<file path="config.mk">
export PLATFORM = asap7
export DESIGN_NAME = pong_core
export DESIGN_NICKNAME = d
export VERILOG_FILES = /design/src/rtl/pong_core.sv
export SDC_FILE = /design/constraint.sdc
export NUM_CORES = 1
export LEC_CHECK = 0
export ABC_CLOCK_PERIOD_IN_PS = 800
export BUFFER_PORTS_ARGS = -buffer_cell BUFx4_ASAP7_75t_R
export CORE_UTILIZATION = 40
export CORNER = BC
export DETAILED_ROUTE_END_ITERATION = 10
export PLACE_DENSITY_LB_ADDON = 0.15
export SLEW_MARGIN = 10
export SYNTH_ARGS = -nofsm -noshare
export SYNTH_HDL_FRONTEND = slang
export SYNTH_SLANG_ARGS = --single-unit
</file>
<file path="constraint.sdc">
# times in ps, capacitances in fF
create_clock -name i_clk -period 800 [get_ports i_clk]
set_input_delay 160 -clock i_clk [delete_from_list [all_inputs] [get_ports i_clk]]
set_output_delay 160 -clock i_clk [all_outputs]
set_load 2 [all_outputs]
</file>
<file path="src/rtl/pong_core.sv">
// pong_core: two-player Pong engine with one ball, two paddles, scoring and a
// match FSM (IDLE -> SERVE -> PLAY -> POINT -> SERVE ... -> OVER).
// The VGA pixel path asks whether cell (i_col,i_row) is lit. The answer
// appears on o_draw one clock later.
//
// Ports
//   i_clk, i_rst          clock, asynchronous active-high reset
//   i_start               start/restart request (level), honoured in IDLE/OVER
//   i_p1_up, i_p1_down    left paddle buttons (pre-debounced)
//   i_p2_up, i_p2_down    right paddle buttons (pre-debounced)
//   i_row, i_col          cell being scanned
//   o_draw                cell lit (ball or paddle), registered
//   o_ball_direction      [0]=1 moving right, [1]=1 moving down
//   o_p1_score/o_p2_score current scores
//   o_state               IDLE=0 SERVE=1 PLAY=2 POINT=3 OVER=4
//
// Optional feature: define PONG_AI_P2_EN to let the right paddle track the
// ball row on its own. When this is defined, i_p2_up and i_p2_down are ignored.
module pong_core #(
  parameter int GAME_WIDTH    = 40,
  parameter int GAME_HEIGHT   = 30,
  parameter int COORD_W       = 6,
  parameter int PADDLE_HEIGHT = 6,
  parameter int BALL_DIV      = 1250000,
  parameter int PADDLE_DIV    = 625000,
  parameter int SERVE_TICKS   = 40,
  parameter int WIN_SCORE     = 9,
  parameter int SCORE_W       = 4
) (
  input  logic               i_clk,
  input  logic               i_rst,
  input  logic               i_start,
  input  logic               i_p1_up,
  input  logic               i_p1_down,
  input  logic               i_p2_up,
  input  logic               i_p2_down,
  input  logic [COORD_W-1:0] i_row,
  input  logic [COORD_W-1:0] i_col,
  output logic               o_draw,
  output logic [1:0]         o_ball_direction,
  output logic [SCORE_W-1:0] o_p1_score,
  output logic [SCORE_W-1:0] o_p2_score,
  output logic [2:0]         o_state
);

  localparam int BCNT_W = (BALL_DIV > 1) ? $clog2(BALL_DIV) : 1;
  localparam int PCNT_W = (PADDLE_DIV > 1) ? $clog2(PADDLE_DIV) : 1;
  localparam int SCNT_W = (SERVE_TICKS > 1) ? $clog2(SERVE_TICKS) : 1;
  localparam int CW1    = COORD_W + 1;

  localparam logic [COORD_W-1:0] X_CENTRE    = COORD_W'(GAME_WIDTH / 2);
  localparam logic [COORD_W-1:0] Y_CENTRE    = COORD_W'(GAME_HEIGHT / 2);
  localparam logic [COORD_W-1:0] PAD_TOP_RST = COORD_W'((GAME_HEIGHT - PADDLE_HEIGHT) / 2);
  localparam logic [COORD_W-1:0] PAD_TOP_MAX = COORD_W'(GAME_HEIGHT - PADDLE_HEIGHT);
  localparam logic [COORD_W-1:0] X_MAX       = COORD_W'(GAME_WIDTH - 1);
  localparam logic [COORD_W-1:0] X_P2_GATE   = COORD_W'(GAME_WIDTH - 2);
  localparam logic [COORD_W-1:0] X_P2_BOUNCE = COORD_W'(GAME_WIDTH - 3);
  localparam logic [COORD_W-1:0] X_P1_GATE   = COORD_W'(1);
  localparam logic [COORD_W-1:0] X_P1_BOUNCE = COORD_W'(2);
  localparam logic [COORD_W-1:0] Y_MAX       = COORD_W'(GAME_HEIGHT - 1);
  localparam logic [COORD_W-1:0] COORD_ZERO  = {COORD_W{1'b0}};
  localparam logic [COORD_W-1:0] COORD_ONE   = COORD_W'(1);
  localparam logic [CW1-1:0]     PAD_LEN     = CW1'(PADDLE_HEIGHT);
  localparam logic [CW1-1:0]     X_LIMIT     = CW1'(GAME_WIDTH);
  localparam logic [CW1-1:0]     Y_LIMIT     = CW1'(GAME_HEIGHT);
  localparam logic [BCNT_W-1:0]  BALL_LAST   = BCNT_W'(BALL_DIV - 1);
  localparam logic [PCNT_W-1:0]  PAD_LAST    = PCNT_W'(PADDLE_DIV - 1);
  localparam logic [SCNT_W-1:0]  SERVE_LAST  = SCNT_W'(SERVE_TICKS - 1);
  localparam logic [SCORE_W-1:0] SCORE_WIN   = SCORE_W'(WIN_SCORE);
  localparam logic [SCORE_W-1:0] SCORE_ZERO  = {SCORE_W{1'b0}};
  localparam logic [SCORE_W-1:0] SCORE_ONE   = SCORE_W'(1);

  typedef enum logic [2:0] {
    ST_IDLE  = 3'd0,
    ST_SERVE = 3'd1,
    ST_PLAY  = 3'd2,
    ST_POINT = 3'd3,
    ST_OVER  = 3'd4
  } state_e;

  // True when row y lies inside the paddle whose top row is top.
  // The comparison is done one bit wider so that top+length cannot wrap.
  function automatic logic in_span(input logic [COORD_W-1:0] top,
                                   input logic [COORD_W-1:0] y);
    logic [CW1-1:0] y_e;
    logic [CW1-1:0] top_e;
    y_e   = {1'b0, y};
    top_e = {1'b0, top};
    return (y_e >= top_e) && (y_e < (top_e + PAD_LEN));
  endfunction

  // Moves a paddle by one cell and clamps it to the playfield.
  // Pressing both buttons, or neither, holds the paddle.
  function automatic logic [COORD_W-1:0] paddle_step(input logic [COORD_W-1:0] top,
                                                     input logic up,
                                                     input logic down);
    logic [COORD_W-1:0] nxt;
    nxt = top;
    if (up && !down && (top != COORD_ZERO)) begin
      nxt = top - COORD_ONE;
    end else if (down && !up && (top < PAD_TOP_MAX)) begin
      nxt = top + COORD_ONE;
    end else begin
      nxt = top;
    end
    return nxt;
  endfunction

  state_e             state_q, state_d;
  logic [BCNT_W-1:0]  ball_cnt_q, ball_cnt_d;
  logic [PCNT_W-1:0]  pad_cnt_q, pad_cnt_d;
  logic [SCNT_W-1:0]  serve_cnt_q, serve_cnt_d;
  logic [COORD_W-1:0] bx_q, bx_d, by_q, by_d;
  logic [1:0]         dir_q, dir_d;
  logic [COORD_W-1:0] p1_top_q, p1_top_d, p2_top_q, p2_top_d;
  logic [SCORE_W-1:0] p1_score_q, p1_score_d, p2_score_q, p2_score_d;
  logic               p1_point_q, p1_point_d;
  logic               draw_q, draw_d;

  logic               ball_tick_s, pad_tick_s;
  logic               p2_up_s, p2_down_s;
  logic               dir_x_s, dir_y_s;
  logic [COORD_W-1:0] nx_s, ny_s;
  logic [SCORE_W-1:0] p1_inc_s, p2_inc_s;

  assign ball_tick_s = (ball_cnt_q == BALL_LAST);
  assign pad_tick_s  = (pad_cnt_q == PAD_LAST);
  assign p1_inc_s    = p1_score_q + SCORE_ONE;
  assign p2_inc_s    = p2_score_q + SCORE_ONE;

`ifdef PONG_AI_P2_EN
  logic [CW1-1:0] p2_centre_s;
  assign p2_centre_s = {1'b0, p2_top_q} + CW1'(PADDLE_HEIGHT / 2);

  // Automatic right paddle: move the paddle centre one cell toward the ball row.
  always_comb begin
    p2_up_s   = 1'b0;
    p2_down_s = 1'b0;
    if (p2_centre_s < {1'b0, by_q}) begin
      p2_down_s = 1'b1;
    end else if (p2_centre_s > {1'b0, by_q}) begin
      p2_up_s = 1'b1;
    end else begin
      p2_up_s   = 1'b0;
      p2_down_s = 1'b0;
    end
  end
`else
  // Manual right paddle, driven directly by the buttons.
  always_comb begin
    p2_up_s   = i_p2_up;
    p2_down_s = i_p2_down;
  end
`endif

  // Next state for the tick counters, paddles, ball and match FSM.
  always_comb begin
    state_d     = state_q;
    ball_cnt_d  = ball_tick_s ? {BCNT_W{1'b0}} : (ball_cnt_q + BCNT_W'(1));
    pad_cnt_d   = pad_tick_s ? {PCNT_W{1'b0}} : (pad_cnt_q + PCNT_W'(1));
    serve_cnt_d = serve_cnt_q;
    bx_d        = bx_q;
    by_d        = by_q;
    dir_d       = dir_q;
    p1_top_d    = p1_top_q;
    p2_top_d    = p2_top_q;
    p1_score_d  = p1_score_q;
    p2_score_d  = p2_score_q;
    p1_point_d  = p1_point_q;
    dir_x_s     = dir_q[0];
    dir_y_s     = dir_q[1];
    nx_s        = bx_q;
    ny_s        = by_q;

    // Paddles freeze once the match is over.
    if (pad_tick_s && (state_q != ST_OVER)) begin
      p1_top_d = paddle_step(p1_top_q, i_p1_up, i_p1_down);
      p2_top_d = paddle_step(p2_top_q, p2_up_s, p2_down_s);
    end else begin
      p1_top_d = p1_top_q;
      p2_top_d = p2_top_q;
    end

    case (state_q)
      ST_IDLE: begin
        bx_d = X_CENTRE;
        by_d = Y_CENTRE;
        if (i_start) begin
          state_d     = ST_SERVE;
          p1_score_d  = SCORE_ZERO;
          p2_score_d  = SCORE_ZERO;
          serve_cnt_d = {SCNT_W{1'b0}};
        end else begin
          state_d = ST_IDLE;
        end
      end
      ST_SERVE: begin
        bx_d = X_CENTRE;
        by_d = Y_CENTRE;
        if (ball_tick_s) begin
          if (serve_cnt_q == SERVE_LAST) begin
            state_d     = ST_PLAY;
            serve_cnt_d = {SCNT_W{1'b0}};
          end else begin
            serve_cnt_d = serve_cnt_q + SCNT_W'(1);
          end
        end else begin
          serve_cnt_d = serve_cnt_q;
        end
      end
      ST_PLAY: begin
        if (ball_tick_s) begin
          // A wall bounce flips the vertical direction and steps away on the same tick.
          if (((by_q == COORD_ZERO) && !dir_q[1]) || ((by_q == Y_MAX) && dir_q[1])) begin
            dir_y_s = ~dir_q[1];
          end else begin
            dir_y_s = dir_q[1];
          end
          ny_s = dir_y_s ? (by_q + COORD_ONE) : (by_q - COORD_ONE);
          // The paddle check uses the ball row before this step and the
          // paddle position before its own move on this clock.
          if (!dir_q[0] && (bx_q == X_P1_GATE)) begin
            if (in_span(p1_top_q, by_q)) begin
              dir_x_s = 1'b1;
              nx_s    = X_P1_BOUNCE;
            end else begin
              nx_s       = COORD_ZERO;
              state_d    = ST_POINT;
              p1_point_d = 1'b0;
            end
          end else if (dir_q[0] && (bx_q == X_P2_GATE)) begin
            if (in_span(p2_top_q, by_q)) begin
              dir_x_s = 1'b0;
              nx_s    = X_P2_BOUNCE;
            end else begin
              nx_s       = X_MAX;
              state_d    = ST_POINT;
              p1_point_d = 1'b1;
            end
          end else begin
            nx_s = dir_q[0] ? (bx_q + COORD_ONE) : (bx_q - COORD_ONE);
          end
          bx_d  = nx_s;
          by_d  = ny_s;
          dir_d = {dir_y_s, dir_x_s};
        end else begin
          bx_d = bx_q;
        end
      end
      ST_POINT: begin
        // The next serve heads toward the player who lost the point.
        if (p1_point_q) begin
          p1_score_d = p1_inc_s;
          if (p1_inc_s == SCORE_WIN) begin
            state_d = ST_OVER;
          end else begin
            state_d     = ST_SERVE;
            dir_d[0]    = 1'b1;
            bx_d        = X_CENTRE;
            by_d        = Y_CENTRE;
            serve_cnt_d = {SCNT_W{1'b0}};
          end
        end else begin
          p2_score_d = p2_inc_s;
          if (p2_inc_s == SCORE_WIN) begin
            state_d = ST_OVER;
          end else begin
            state_d     = ST_SERVE;
            dir_d[0]    = 1'b0;
            bx_d        = X_CENTRE;
            by_d        = Y_CENTRE;
            serve_cnt_d = {SCNT_W{1'b0}};
          end
        end
      end
      ST_OVER: begin
        if (i_start) begin
          state_d     = ST_SERVE;
          p1_score_d  = SCORE_ZERO;
          p2_score_d  = SCORE_ZERO;
          bx_d        = X_CENTRE;
          by_d        = Y_CENTRE;
          serve_cnt_d = {SCNT_W{1'b0}};
        end else begin
          state_d = ST_OVER;
        end
      end
      default: begin
        state_d = ST_IDLE;
      end
    endcase
  end

  // Pixel query: ball or either paddle at the scanned cell. The ball is hidden in IDLE.
  always_comb begin
    draw_d = 1'b0;
    if (({1'b0, i_col} < X_LIMIT) && ({1'b0, i_row} < Y_LIMIT)) begin
      draw_d = ((state_q != ST_IDLE) && (i_col == bx_q) && (i_row == by_q)) ||
               ((i_col == COORD_ZERO) && in_span(p1_top_q, i_row)) ||
               ((i_col == X_MAX) && in_span(p2_top_q, i_row));
    end else begin
      draw_d = 1'b0;
    end
  end

  // State register for the FSM and datapath.
  always_ff @(posedge i_clk or posedge i_rst) begin
    if (i_rst) begin
      state_q     <= ST_IDLE;
      ball_cnt_q  <= {BCNT_W{1'b0}};
      pad_cnt_q   <= {PCNT_W{1'b0}};
      serve_cnt_q <= {SCNT_W{1'b0}};
      bx_q        <= X_CENTRE;
      by_q        <= Y_CENTRE;
      dir_q       <= 2'b11;
      p1_top_q    <= PAD_TOP_RST;
      p2_top_q    <= PAD_TOP_RST;
      p1_score_q  <= SCORE_ZERO;
      p2_score_q  <= SCORE_ZERO;
      p1_point_q  <= 1'b0;
      draw_q      <= 1'b0;
    end else begin
      state_q     <= state_d;
      ball_cnt_q  <= ball_cnt_d;
      pad_cnt_q   <= pad_cnt_d;
      serve_cnt_q <= serve_cnt_d;
      bx_q        <= bx_d;
      by_q        <= by_d;
      dir_q       <= dir_d;
      p1_top_q    <= p1_top_d;
      p2_top_q    <= p2_top_d;
      p1_score_q  <= p1_score_d;
      p2_score_q  <= p2_score_d;
      p1_point_q  <= p1_point_d;
      draw_q      <= draw_d;
    end
  end

  assign o_draw           = draw_q;
  assign o_ball_direction = dir_q;
  assign o_p1_score       = p1_score_q;
  assign o_p2_score       = p2_score_q;
  assign o_state          = state_q;

endmodule

</file>
==> out/summary.log, run 1 <==
qor: timing.final-setup-viol-count 0
qor: final_layout.fraction_of_final_layout_cells_with_drive_strength_greater_than_1 0.293
qor: timing.setup_slack 469 ps
qor: power_and_ir_drop.power.density_cell_area 2430 nW/µm²
qor: place.io_buffers 32
qor: global_routing.grt_start_max_net_pins 54
qor: place.finalWeightedCongestion 0.553
qor: detailed_routing.viasPerCell 7.27
qor: cts.postCtsSetupRepairBufs 0
qor: power_and_ir_drop.total_switching_power 0.0817 mW
qor: floorplan.placeableCoreArea 217 µm²
qor: synth.syn_inst 658
qor: power_and_ir_drop.power_report.internal_total 0.157 mW
qor: cts.insertion_delay 50 ps
qor: timing.unrepaired_setup_endpoints_after_global_routing no
qor: hold_path.hold_path.startpoint ball_cnt_q[0]
qor: global_routing.first_global_vias 5808
qor: cts.clk_root_buffer_cell BUFx4_ASAP7_75t_R
qor: power_and_ir_drop.totalPowerFinal 0.239 mW
qor: timing.timing_max_transition_violations_final 0
qor: final_layout.num-nets-final 774
qor: setup_path.regToRegStartpoint pad_cnt_q[0]
qor: timing.hold_ws 40.7 ps
qor: floorplan.design.die.area 286 µm²
qor: setup_path.required 640 ps
qor: setup_path.critPathLaunchType flop
qor: power_and_ir_drop.power.sequential.fraction 0.438
qor: detailed_routing.totalWireLength 1.74 mm
qor: floorplan.fp-row-count 54
qor: place.dpl-instance-area 96.6 µm²
qor: final_layout.synthToLayoutAreaGrowth 10.7%
qor: timing.post-route-period-util 0.414
qor: cts.htree_num_levels 3
qor: cts.cts_tree built
qor: floorplan.fp.dieH 16.9 µm
qor: final_layout.postLayoutCellArea 98.6 µm²
qor: synth.netlist-cell-type-count 41
qor: timing.finalWorstPathRequiredPeriod 331 ps
qor: timing.tightestPinTransition 196 ps
qor: cts.tritoncts_buffers 9
qor: power_and_ir_drop.comb_power_share 0.120
qor: status.status complete, no violations
qor: place.preCtsSetupSlack 435 ps
qor: final_layout.finalNonFillerCells 863
qor: final_layout.antenna-diode-count 0
qor: cts.numClockSinks 86
qor: synth.ys_warn_count 1
qor: floorplan.initial_utilization 0.412
qor: power_and_ir_drop.power.ir.vdd_worst 1030 µV
qor: cts.cts_repair_resize_count 0
qor: timing.setup_total_negative_slack 0 ps
qor: cts.clk_path_buf_depth 2
qor: global_routing.first_pass_grt_wire_length 2.85 mm
qor: detailed_routing.drcViolationCount 0
qor: setup_path.worst_ep_arrival_time 171 ps
qor: final_layout.layout_common_cells DFFASRHQNx1_ASAP7_75t_R, TIEHIx1_ASAP7_75t_R, INVx1_ASAP7_75t_R
qor: place.hpwl 1.28 mm
qor: setup_path.critical_path.startpoint o_state[1]
qor: run.cap_violations 0
qor: power_and_ir_drop.switching_share 0.341
qor: synth.synth.cell_area 89.1 µm²
qor: timing.achievable-frequency 3020 MHz
qor: synth.postSynthRegisterBits 86
qor: detailed_routing.initialDrtViolationCount 185
qor: hold_path.hold_path_class flop to flop
qor: global_routing.globalRouteOverflowTotal 0
qor: timing.slew_headroom 0.386
qor: cts.postCtsHoldBufs 0
qor: floorplan.io-pin-count 33
qor: detailed_routing.drt_pass1_iterations 4
qor: detailed_routing.avgRoutedWirePerCell 2.01 µm
qor: global_routing.global_route.usage.total 0.0750
qor: synth.synth_async_sr_flop_share 1.00
qor: synth.syn_avg_cell_area 0.135 µm²
qor: synth.yosys_most_used_dff DFFASRHQNx1_ASAP7_75t_R
qor: timing.finalClockSkew 4.32 ps
qor: floorplan.die-width 16.9 µm
qor: power_and_ir_drop.clock_power_share 0.442
qor: detailed_routing.ant_nets 0
qor: place.place.detailed.instances 847
qor: setup_path.worstSetupEndpointType primary output
qor: power_and_ir_drop.total_leakage_power 57.4 nW
qor: detailed_routing.num_vias 6274
qor: timing.finalHoldViolations 0
qor: setup_path.critPathKind flop to primary output
qor: final_layout.postLayoutCoreUtil 0.455
qor: synth.seq_area_frac_synth 0.366
qor: cts.clock_slew_at_reported_path_ffs 22 ps
qor: setup_path.crit_path_max_fanout 9
[Yosys cell counts (3+ instances only)]
| cell | count | area [µm²] |
|---|---|---|
| AND2x2_ASAP7_75t_R | 33 | 2.89 |
| AND3x1_ASAP7_75t_R | 37 | 3.24 |
| AND4x1_ASAP7_75t_R | 17 | 1.74 |
| AND5x1_ASAP7_75t_R | 6 | 0.700 |
| AO21x1_ASAP7_75t_R | 43 | 3.76 |
| AO221x1_ASAP7_75t_R | 5 | 0.729 |
| AO22x1_ASAP7_75t_R | 7 | 0.919 |
| AO32x1_ASAP7_75t_R | 7 | 0.816 |
| AOI21x1_ASAP7_75t_R | 12 | 1.40 |
| AOI22x1_ASAP7_75t_R | 4 | 0.583 |
| BUFx2_ASAP7_75t_R | 36 | 2.62 |
| DFFASRHQNx1_ASAP7_75t_R | 86 | 32.6 |
| FAx1_ASAP7_75t_R | 5 | 1.02 |
| INVx1_ASAP7_75t_R | 76 | 3.32 |
| MAJx2_ASAP7_75t_R | 12 | 1.57 |
| NAND2x1_ASAP7_75t_R | 40 | 3.50 |
| NOR2x1_ASAP7_75t_R | 12 | 1.05 |
| NOR3x1_ASAP7_75t_R | 4 | 0.642 |
| OA211x2_ASAP7_75t_R | 11 | 1.28 |
| OA21x2_ASAP7_75t_R | 29 | 2.96 |
| OA22x2_ASAP7_75t_R | 3 | 0.437 |
| OAI21x1_ASAP7_75t_R | 23 | 2.68 |
| OAI22x1_ASAP7_75t_R | 3 | 0.437 |
| OR2x2_ASAP7_75t_R | 14 | 1.22 |
| OR3x1_ASAP7_75t_R | 30 | 2.62 |
| OR3x4_ASAP7_75t_R | 3 | 0.394 |
| OR4x1_ASAP7_75t_R | 23 | 2.35 |
| OR4x2_ASAP7_75t_R | 3 | 0.350 |
| OR5x1_ASAP7_75t_R | 7 | 0.816 |
| XNOR2x2_ASAP7_75t_R | 36 | 5.77 |
| XOR2x2_ASAP7_75t_R | 19 | 3.05 |
[routing by layer]
layer | wire length (µm) | part of all wire | track usage | vias up
M1 | - | - | - | 2376
M2 | 716 | 0.41 | 0.178 | 3609
M3 | 879 | 0.51 | 0.154 | 250
M4 | 102 | 0.059 | 0.0155 | 39
M5 | 38 | 0.022 | 0.0178 | 0
M6 | 0 | 0 | 0 | 0
M7 | 0 | 0 | 0 | -
[worst max-delay path, stage by stage (launching register included)]
cell	delay, ps
DFFASRHQNx1_ASAP7_75t_R	63
INVx1_ASAP7_75t_R	30
BUFx4_ASAP7_75t_R	28
[flip-flops by register name, indices dropped and copies added (netlist names)]
name and flops:
p2_top_q 6, serve_cnt_q 6, bx_q 6, o_ball_direction 2, p1_point_q 1, ball_cnt_q 21, by_q 6, o_p1_score 4
o_p2_score 4, o_draw 1, p1_top_q 6, pad_cnt_q 20, o_state 3
[cells by family after synthesis]
kind of cell / share of synthesized area
DFF: 0.366
AOI/OAI and AO/OA: 0.187
buffers and inverters: 0.0677
xor gates and xnor gates: 0.101
and+or+nand+nor: 0.249
other: 0.000491
adders and majority gates: 0.0291
[final cells by class]
cell class / instances / area [µm²]
Clock buffer: 11 / 1.27
Clock inverter: 5 / 0.700
Multi-Input combinational cell: 458 / 50.4
Timing Repair Buffer: 33 / 3.35
Sequential cell: 86 / 32.6
Fill cell: 1125 / 118
Inverter: 76 / 3.34
Tie cell: 86 / 3.76
Tap cell: 108 / 3.15
[path summary, 6_finish.rpt]
kind	endpoint	slack (ps)	cells past startpoint
max in group asynchronous	p2_top_q[3]	514	3
min in group asynchronous	ball_cnt_q[11]	150	2
min reg2reg	ball_cnt_q[0]	41	0
max reg2reg	pad_cnt_q[18]	484	7
min	ball_cnt_q[0]	41	0
max	o_state[1]	469	2
[power by group through the flow]
| stage | registers, mW | logic [mW] | clock network, mW |
|---|---|---|---|
| global placement | 0.108 | 0.0284 | 0 |
| global route | 0.105 | 0.0304 | 0.113 |
| detailed placement | 0.108 | 0.0286 | 0 |
| floorplan | 0.108 | 0.0229 | 0 |
| finish | 0.105 | 0.0288 | 0.106 |
| CTS | 0.105 | 0.0287 | 0.108 |
No activity file was read; power rests on OpenSTA's default activity.
==> run 2: changes to the inputs <==
Settings changed: ABC_AREA set to 1, ABC_CLOCK_PERIOD_IN_PS 800 to 315.
Clock period 800 ps to 315 ps, I/O delays scaled along.
==> run 2 against run 1 <==
  * Final cell count grew 20%
  * Worst hold slack lost 17 ps
  * Highest routed layer unchanged
  * Critical path type is now flop to flop
  * First-iteration DRC count shrank 29%
  * Critical endpoint is now by_q[4]
  * Sequential power grew to 3.0 times the previous value
==> out/summary.log, run 2 <==
qor: floorplan.fp-row-count 58
qor: cts.clk_root_buffer_cell BUFx4_ASAP7_75t_R
qor: floorplan.initial_utilization 0.410
qor: power_and_ir_drop.total_switching_power 0.363 mW
qor: cts.clock_slew_at_reported_path_ffs 22 ps
qor: final_layout.flip_flop_count_of_the_largest_register_after_layout 21
qor: final_layout.fraction_of_final_layout_cells_with_drive_strength_greater_than_1 0.256
qor: power_and_ir_drop.total_leakage_power 65.5 nW
qor: timing.setup_slack 64.2 ps
qor: timing.tightestPinTransition 86.3 ps
qor: timing.post-route-period-util 0.796
qor: synth.ys_warn_count 1
qor: run.cap_violations 0
qor: status.status complete, no violations
qor: detailed_routing.drcViolationCount 0
qor: timing.setup_total_negative_slack 0 ps
qor: synth.syn_inst 796
qor: final_layout.synthToLayoutAreaGrowth 10.6%
qor: power_and_ir_drop.comb_power_share 0.335
qor: synth.yosys.area.top_type_share 0.319
qor: place.preCtsSetupSlack 59.7 ps
qor: setup_path.worstSetupEndpointType flop
qor: final_layout.finalNonFillerCells 1035
qor: global_routing.grt_start_max_net_pins 43
qor: setup_path.regToRegStartpoint by_q[1]
qor: power_and_ir_drop.power.density_cell_area 7930 nW/µm²
qor: cts.clk_path_buf_depth 2
qor: setup_path.crit_path_max_fanout 6
qor: place.io_buffers 32
qor: final_layout.n_fill_cell 1351
qor: detailed_routing.initialDrtViolationCount 132
qor: synth.synth_async_sr_flop_share 1.00
qor: global_routing.gr-usage-m3 0.159
qor: final_layout.postLayoutCoreUtil 0.454
qor: synth.postSynthRegisterBits 86
qor: timing.unrepaired_setup_endpoints_after_global_routing no
qor: final_layout.registers.top_by_ff_count ball_cnt_q
qor: global_routing.globalRouteOverflowTotal 0
qor: hold_path.hold_path_class input pin to flop
qor: place.hpwl 1.56 mm
qor: power_and_ir_drop.power_report.internal_total 0.534 mW
qor: floorplan.io-pin-count 33
qor: hold_path.hold_path.startpoint i_start
qor: synth.seq_area_frac_synth 0.319
qor: setup_path.worst_ep_arrival_time 288 ps
qor: timing.finalHoldViolations 0
qor: global_routing.first_global_vias 6378
qor: timing.final-setup-viol-count 0
qor: detailed_routing.ant_nets 0
qor: final_layout.layout.cells.most_common INVx1_ASAP7_75t_R
qor: timing.timing_max_transition_violations_final 0
qor: final_layout.leading_registers_by_flop_count ball_cnt_q: 21 flops, pad_cnt_q: 20 flops
qor: place.place.detailed.instances 1019
qor: global_routing.first_pass_grt_wire_length 3.21 mm
qor: synth.yosysTopAreaCell DFFASRHQNx1_ASAP7_75t_R
qor: setup_path.critPathLaunchType flop
qor: detailed_routing.drt_pass1_iterations 3
qor: timing.slew_headroom 0.730
qor: power_and_ir_drop.switching_share 0.405
qor: cts.htree_num_levels 3
qor: synth.synth_most_common_cell INVx1_ASAP7_75t_R
qor: power_and_ir_drop.power.sequential.fraction 0.348
qor: global_routing.grt_use_m4 0.0123
qor: setup_path.required 352 ps
qor: timing.finalClockSkew 4.14 ps
qor: floorplan.placeableCoreArea 249 µm²
qor: cts.cts_repair_resize_count 0
qor: place.finalWeightedCongestion 0.543
qor: global_routing.grt_util_m2 0.182
qor: hold_path.hold-path-endpoint o_state[2]
qor: floorplan.die-width 18.0 µm
qor: setup_path.worstReg2RegEnd by_q[4]
qor: final_layout.antenna-diode-count 0
qor: cts.tritoncts_buffers 9
qor: global_routing.busiest_layer M2
qor: cts.insertion_delay 51 ps
qor: cts.cts_tree built
qor: power_and_ir_drop.clock_power_share 0.317
qor: global_routing.global_route.usage.total 0.0761
qor: setup_path.worstRegToRegCells 11
qor: detailed_routing.totalWireLength 1.98 mm
qor: setup_path.critPathKind flop to flop
qor: timing.achievable-frequency 3990 MHz
qor: detailed_routing.avgRoutedWirePerCell 1.91 µm
qor: cts.postCtsSetupRepairBufs 0
qor: detailed_routing.viasPerCell 6.73
qor: synth.ys_top_cells_by_area DFFASRHQNx1_ASAP7_75t_R, XOR2x2_ASAP7_75t_R, NAND2x1_ASAP7_75t_R
qor: cts.postCtsHoldBufs 0
qor: synth.yosys_most_used_dff DFFASRHQNx1_ASAP7_75t_R
qor: final_layout.layout_common_cells INVx1_ASAP7_75t_R, DFFASRHQNx1_ASAP7_75t_R, TIEHIx1_ASAP7_75t_R
qor: cts.numClockSinks 86
qor: synth.syn_avg_cell_area 0.128 µm²
qor: power_and_ir_drop.totalPowerFinal 0.897 mW
qor: synth.synth.cell_area 102 µm²
qor: setup_path.reg2reg_setup_slack 64 ps
qor: timing.finalWorstPathRequiredPeriod 251 ps
qor: synth.netlist-cell-type-count 45
qor: synth.ys_top_cells_by_count INVx1_ASAP7_75t_R, DFFASRHQNx1_ASAP7_75t_R, NAND2x1_ASAP7_75t_R
qor: floorplan.fp.dieH 18.0 µm
qor: power_and_ir_drop.power.ir.vdd_worst 2700 µV
qor: floorplan.design.die.area 324 µm²
qor: hold_path.min_path_cells 2
qor: detailed_routing.num_vias 6963
qor: final_layout.num-nets-final 938
[run 2: cell count changes after synthesis, moves of 14 or more]
cell,before,now
BUFx2_ASAP7_75t_R,36,6
NOR2x1_ASAP7_75t_R,12,73
XNOR2x2_ASAP7_75t_R,36,4
AND3x1_ASAP7_75t_R,37,51
NAND2x1_ASAP7_75t_R,40,81
OR3x1_ASAP7_75t_R,30,3
AOI21x1_ASAP7_75t_R,12,37
INVx1_ASAP7_75t_R,76,103
XOR2x2_ASAP7_75t_R,19,49
OAI21x1_ASAP7_75t_R,23,42
INVx2_ASAP7_75t_R,0,19
[run 2: worst max-delay path by stage]
stage,start,endpoint,slack (ps),cells past startpoint
floorplan,i_rst,bx_q[2],14,1
global placement,i_p2_up,p2_top_q[3],62,11
detailed placement,i_p2_up,p2_top_q[3],60,11
CTS,by_q[1],by_q[4],65,11
global route,by_q[1],by_q[4],55,11
finish,by_q[1],by_q[4],64,11
[run 2: metal layers]
layer	vias up	wire (µm)
M1	2733	-
M2	3976	822
M3	213	1020
M4	41	96
M5	0	44
M6	0	0
M7	-	0
[run 2: worst max-delay path: stages, from the launching register on]
cell and delay, ps:
DFFASRHQNx1_ASAP7_75t_R 79, INVx11_ASAP7_75t_R 12, NOR2x2_ASAP7_75t_R 8, AND3x1_ASAP7_75t_R 20
AND2x4_ASAP7_75t_R 17, INVx4_ASAP7_75t_R 6, NAND2x2_ASAP7_75t_R 13, FAx1_ASAP7_75t_R 23
AOI21x1_ASAP7_75t_R 19, AOI21x1_ASAP7_75t_R 11, AND2x2_ASAP7_75t_R 18, OAI21x1_ASAP7_75t_R 8
[run 2: layout make-up]
class                      instances  area [µm²]  share of cell area
clock inverter                     5       0.671             0.00593
sequential                        86        32.6               0.288
clock buffer                      11        1.39              0.0122
timing repair buffer              51        4.99              0.0441
tie                               86        3.76              0.0332
tap                              116        3.38              0.0299
multi-input combinational        552        60.2               0.532
inverter                         128        6.21              0.0549
[run 2: kinds of logic after synthesis]
family	share of synthesized area
xor gates and xnor gates	0.0848
adders and majority gates	0.0215
other	0.000428
AOI/OAI and AO/OA	0.176
DFF	0.319
and+or+nand+nor	0.305
buffers and inverters	0.0925
[run 2: power groups by stage]
stage | logic, mW | registers (mW) | clock network [mW]
6_report | 0.301 | 0.312 | 0.284
5_1_grt | 0.316 | 0.314 | 0.303
3_5_place_dp | 0.301 | 0.322 | 0
2_1_floorplan | 0.260 | 0.314 | 0
3_3_place_gp | 0.301 | 0.322 | 0
4_1_cts | 0.302 | 0.313 | 0.290
[run 2: through the flow]
step                hold slack, ps  instance area (µm²)
finish                        23.2                  113
global route                  19.8                  113
CTS                           20.9                  113
detailed placement            39.5                  111
global placement              39.3                  111
floorplan                     38.0                  106
==> run 3: changes to the inputs <==
Settings changed: ABC_CLOCK_PERIOD_IN_PS 315 to 261.
Clock period 315 ps to 261 ps, I/O delays scaled along.
==> run 3 against run 2 <==
  * Worst hold slack got worse by 13 ps
  * Clock-buffer cell count is 2 lower
  * Sequential cell count is the same
  * Setup slack worse by 39 ps
  * Power up 17%
  * Clock power rose by 7.4%
  * Combinational power grew 24%
==> out/summary.log, run 3 (same netlist as run 2, synthesis figures left out) <==
qor: power_and_ir_drop.power_report.internal_total 0.604 mW
qor: timing.post-route-period-util 0.903
qor: floorplan.placeableCoreArea 249 µm²
qor: power_and_ir_drop.total_leakage_power 66.8 nW
qor: timing.achievable-frequency 4240 MHz
qor: cts.postCtsSetupRepairBufs 0
qor: final_layout.postLayoutCellArea 114 µm²
qor: power_and_ir_drop.power.ir.vdd_worst 4600 µV
qor: floorplan.fp.dieH 18.0 µm
qor: timing.setup_total_negative_slack 0 ps
qor: power_and_ir_drop.power.sequential.fraction 0.355
qor: cts.tritoncts_buffers 9
qor: timing.tightestPinTransition 82.6 ps
qor: detailed_routing.totalWireLength 1.99 mm
qor: detailed_routing.avgRoutedWirePerCell 1.90 µm
qor: timing.unrepaired_setup_endpoints_after_global_routing no
qor: power_and_ir_drop.switching_share 0.426
qor: global_routing.first_pass_grt_wire_length 3.21 mm
qor: setup_path.reg2reg_setup_slack 25 ps
qor: final_layout.postLayoutCoreUtil 0.458
qor: floorplan.design.die.area 324 µm²
qor: power_and_ir_drop.comb_power_share 0.355
qor: power_and_ir_drop.clock_power_share 0.290
qor: detailed_routing.viasPerCell 6.69
qor: timing.finalHoldViolations 0
qor: setup_path.critPathKind flop to flop
qor: final_layout.flip_flop_count_of_the_largest_register_after_layout 21
qor: final_layout.layout_common_cells INVx1_ASAP7_75t_R, DFFASRHQNx1_ASAP7_75t_R, TIEHIx1_ASAP7_75t_R
qor: power_and_ir_drop.totalPowerFinal 1.05 mW
qor: timing.setup_slack 25.2 ps
qor: timing.timing_max_transition_violations_final 0
qor: final_layout.finalNonFillerCells 1047
qor: power_and_ir_drop.total_switching_power 0.449 mW
qor: cts.clk_path_buf_depth 2
qor: timing.hold_ws 10.6 ps
qor: final_layout.leading_registers_by_flop_count ball_cnt_q: 21 flops, pad_cnt_q: 20 flops
qor: run.cap_violations 0
qor: cts.numClockSinks 86
qor: global_routing.globalRouteOverflowTotal 0
qor: final_layout.antenna-diode-count 0
qor: floorplan.io-pin-count 33
qor: place.preCtsSetupSlack 17.8 ps
qor: detailed_routing.num_vias 7003
qor: detailed_routing.initialDrtViolationCount 92
qor: place.dpl-instance-area 112 µm²
qor: cts.insertion_delay 51 ps
qor: setup_path.worst_ep_arrival_time 272 ps
qor: floorplan.initial_utilization 0.410
qor: global_routing.global_route.usage.total 0.0767
qor: cts.clk_root_buffer_cell BUFx4_ASAP7_75t_R
qor: floorplan.die-width 18.0 µm
qor: detailed_routing.ant_nets 0
qor: global_routing.grt_start_max_net_pins 22
qor: hold_path.hold_path_class input pin to flop
qor: detailed_routing.drcViolationCount 0
qor: cts.clock_slew_at_reported_path_ffs 24 ps
qor: timing.slew_headroom 0.742
qor: setup_path.critPathLaunchType flop
qor: floorplan.fp-row-count 58
qor: place.place.detailed.instances 1031
qor: final_layout.n_fill_cell 1374
qor: cts.htree_num_levels 3
qor: final_layout.synthToLayoutAreaGrowth 11.7%
qor: setup_path.required 298 ps
qor: setup_path.crit_path_max_fanout 10
qor: final_layout.fraction_of_final_layout_cells_with_drive_strength_greater_than_1 0.265
qor: final_layout.num-nets-final 950
qor: final_layout.registers.top_by_ff_count ball_cnt_q
qor: timing.finalClockSkew 4.28 ps
qor: cts.cts_repair_resize_count 0
qor: cts.cts_tree built
qor: cts.postCtsHoldBufs 0
qor: power_and_ir_drop.power.density_cell_area 9220 nW/µm²
qor: detailed_routing.drt_pass1_iterations 3
qor: place.io_buffers 32
qor: timing.final-setup-viol-count 0
qor: setup_path.worstSetupEndpointType flop
qor: global_routing.first_global_vias 6445
qor: final_layout.layout.cells.most_common INVx1_ASAP7_75t_R
qor: status.status complete, no violations
qor: timing.finalWorstPathRequiredPeriod 236 ps
qor: place.hpwl 1.59 mm
qor: place.finalWeightedCongestion 0.561
==> run 3: cell types whose count changed in the layout (fill, tap and decap cells not counted) <==
cell,change
BUFx3_ASAP7_75t_R,+11
BUFx12_ASAP7_75t_R,-2
INVx4_ASAP7_75t_R,-1
INVx3_ASAP7_75t_R,+1
CKINVDCx5p33_ASAP7_75t_R,+1
BUFx6f_ASAP7_75t_R,+1
INVx5_ASAP7_75t_R,+1
==> run 3: cell type report <==
cell class	instances	area, µm²	share of cell area
Timing Repair Buffer	63	6.09	0.0534
Clock buffer	9	0.919	0.00804
Clock inverter	7	1.08	0.00945
Inverter	128	6.21	0.0544
Multi-Input combinational cell	552	60.2	0.527
Tap cell	116	3.38	0.0296
Sequential cell	86	32.6	0.285
Tie cell	86	3.76	0.0329
==> run 3: path summary, 6_finish.rpt <==
path,startpoint,to,cells after the start
min,i_start,o_state[2],2
max reg2reg,ball_cnt_q[0],by_q[3],8
min reg2reg,pad_cnt_q[0],pad_cnt_q[0],0
max in group asynchronous,i_rst,by_q[0],3
max,ball_cnt_q[0],by_q[3],8
min in group asynchronous,i_rst,pad_cnt_q[11],2
==> run 3: power by group through the flow <==
stage	clock [mW]	combinational, mW	sequential [mW]
global route	0.328	0.393	0.376
global placement	0	0.374	0.385
CTS	0.312	0.375	0.374
finish	0.305	0.374	0.374
floorplan	0	0.314	0.378
detailed placement	0	0.374	0.385
==> run 3: layer usage <==
layer | track usage | routed length (µm) | vias to the layer above
M2 | 0.178 | 809 | 3981
M6 | 0 | 0 | 0
M7 | 0 | 0 | -
M3 | 0.166 | 1050 | 224
M5 | 0.0135 | 34 | 0
M1 | - | - | 2756
M4 | 0.0139 | 94 | 42
==> run 3: critical path, cell delays in order, from the launching register on <==
cell	delay, ps
DFFASRHQNx1_ASAP7_75t_R	55
NOR2x2_ASAP7_75t_R	13
AND3x1_ASAP7_75t_R	27
AND4x1_ASAP7_75t_R	30
NAND2x2_ASAP7_75t_R	22
NAND2x2_ASAP7_75t_R	22
AND2x4_ASAP7_75t_R	25
INVx4_ASAP7_75t_R	10
AOI22x1_ASAP7_75t_R	12
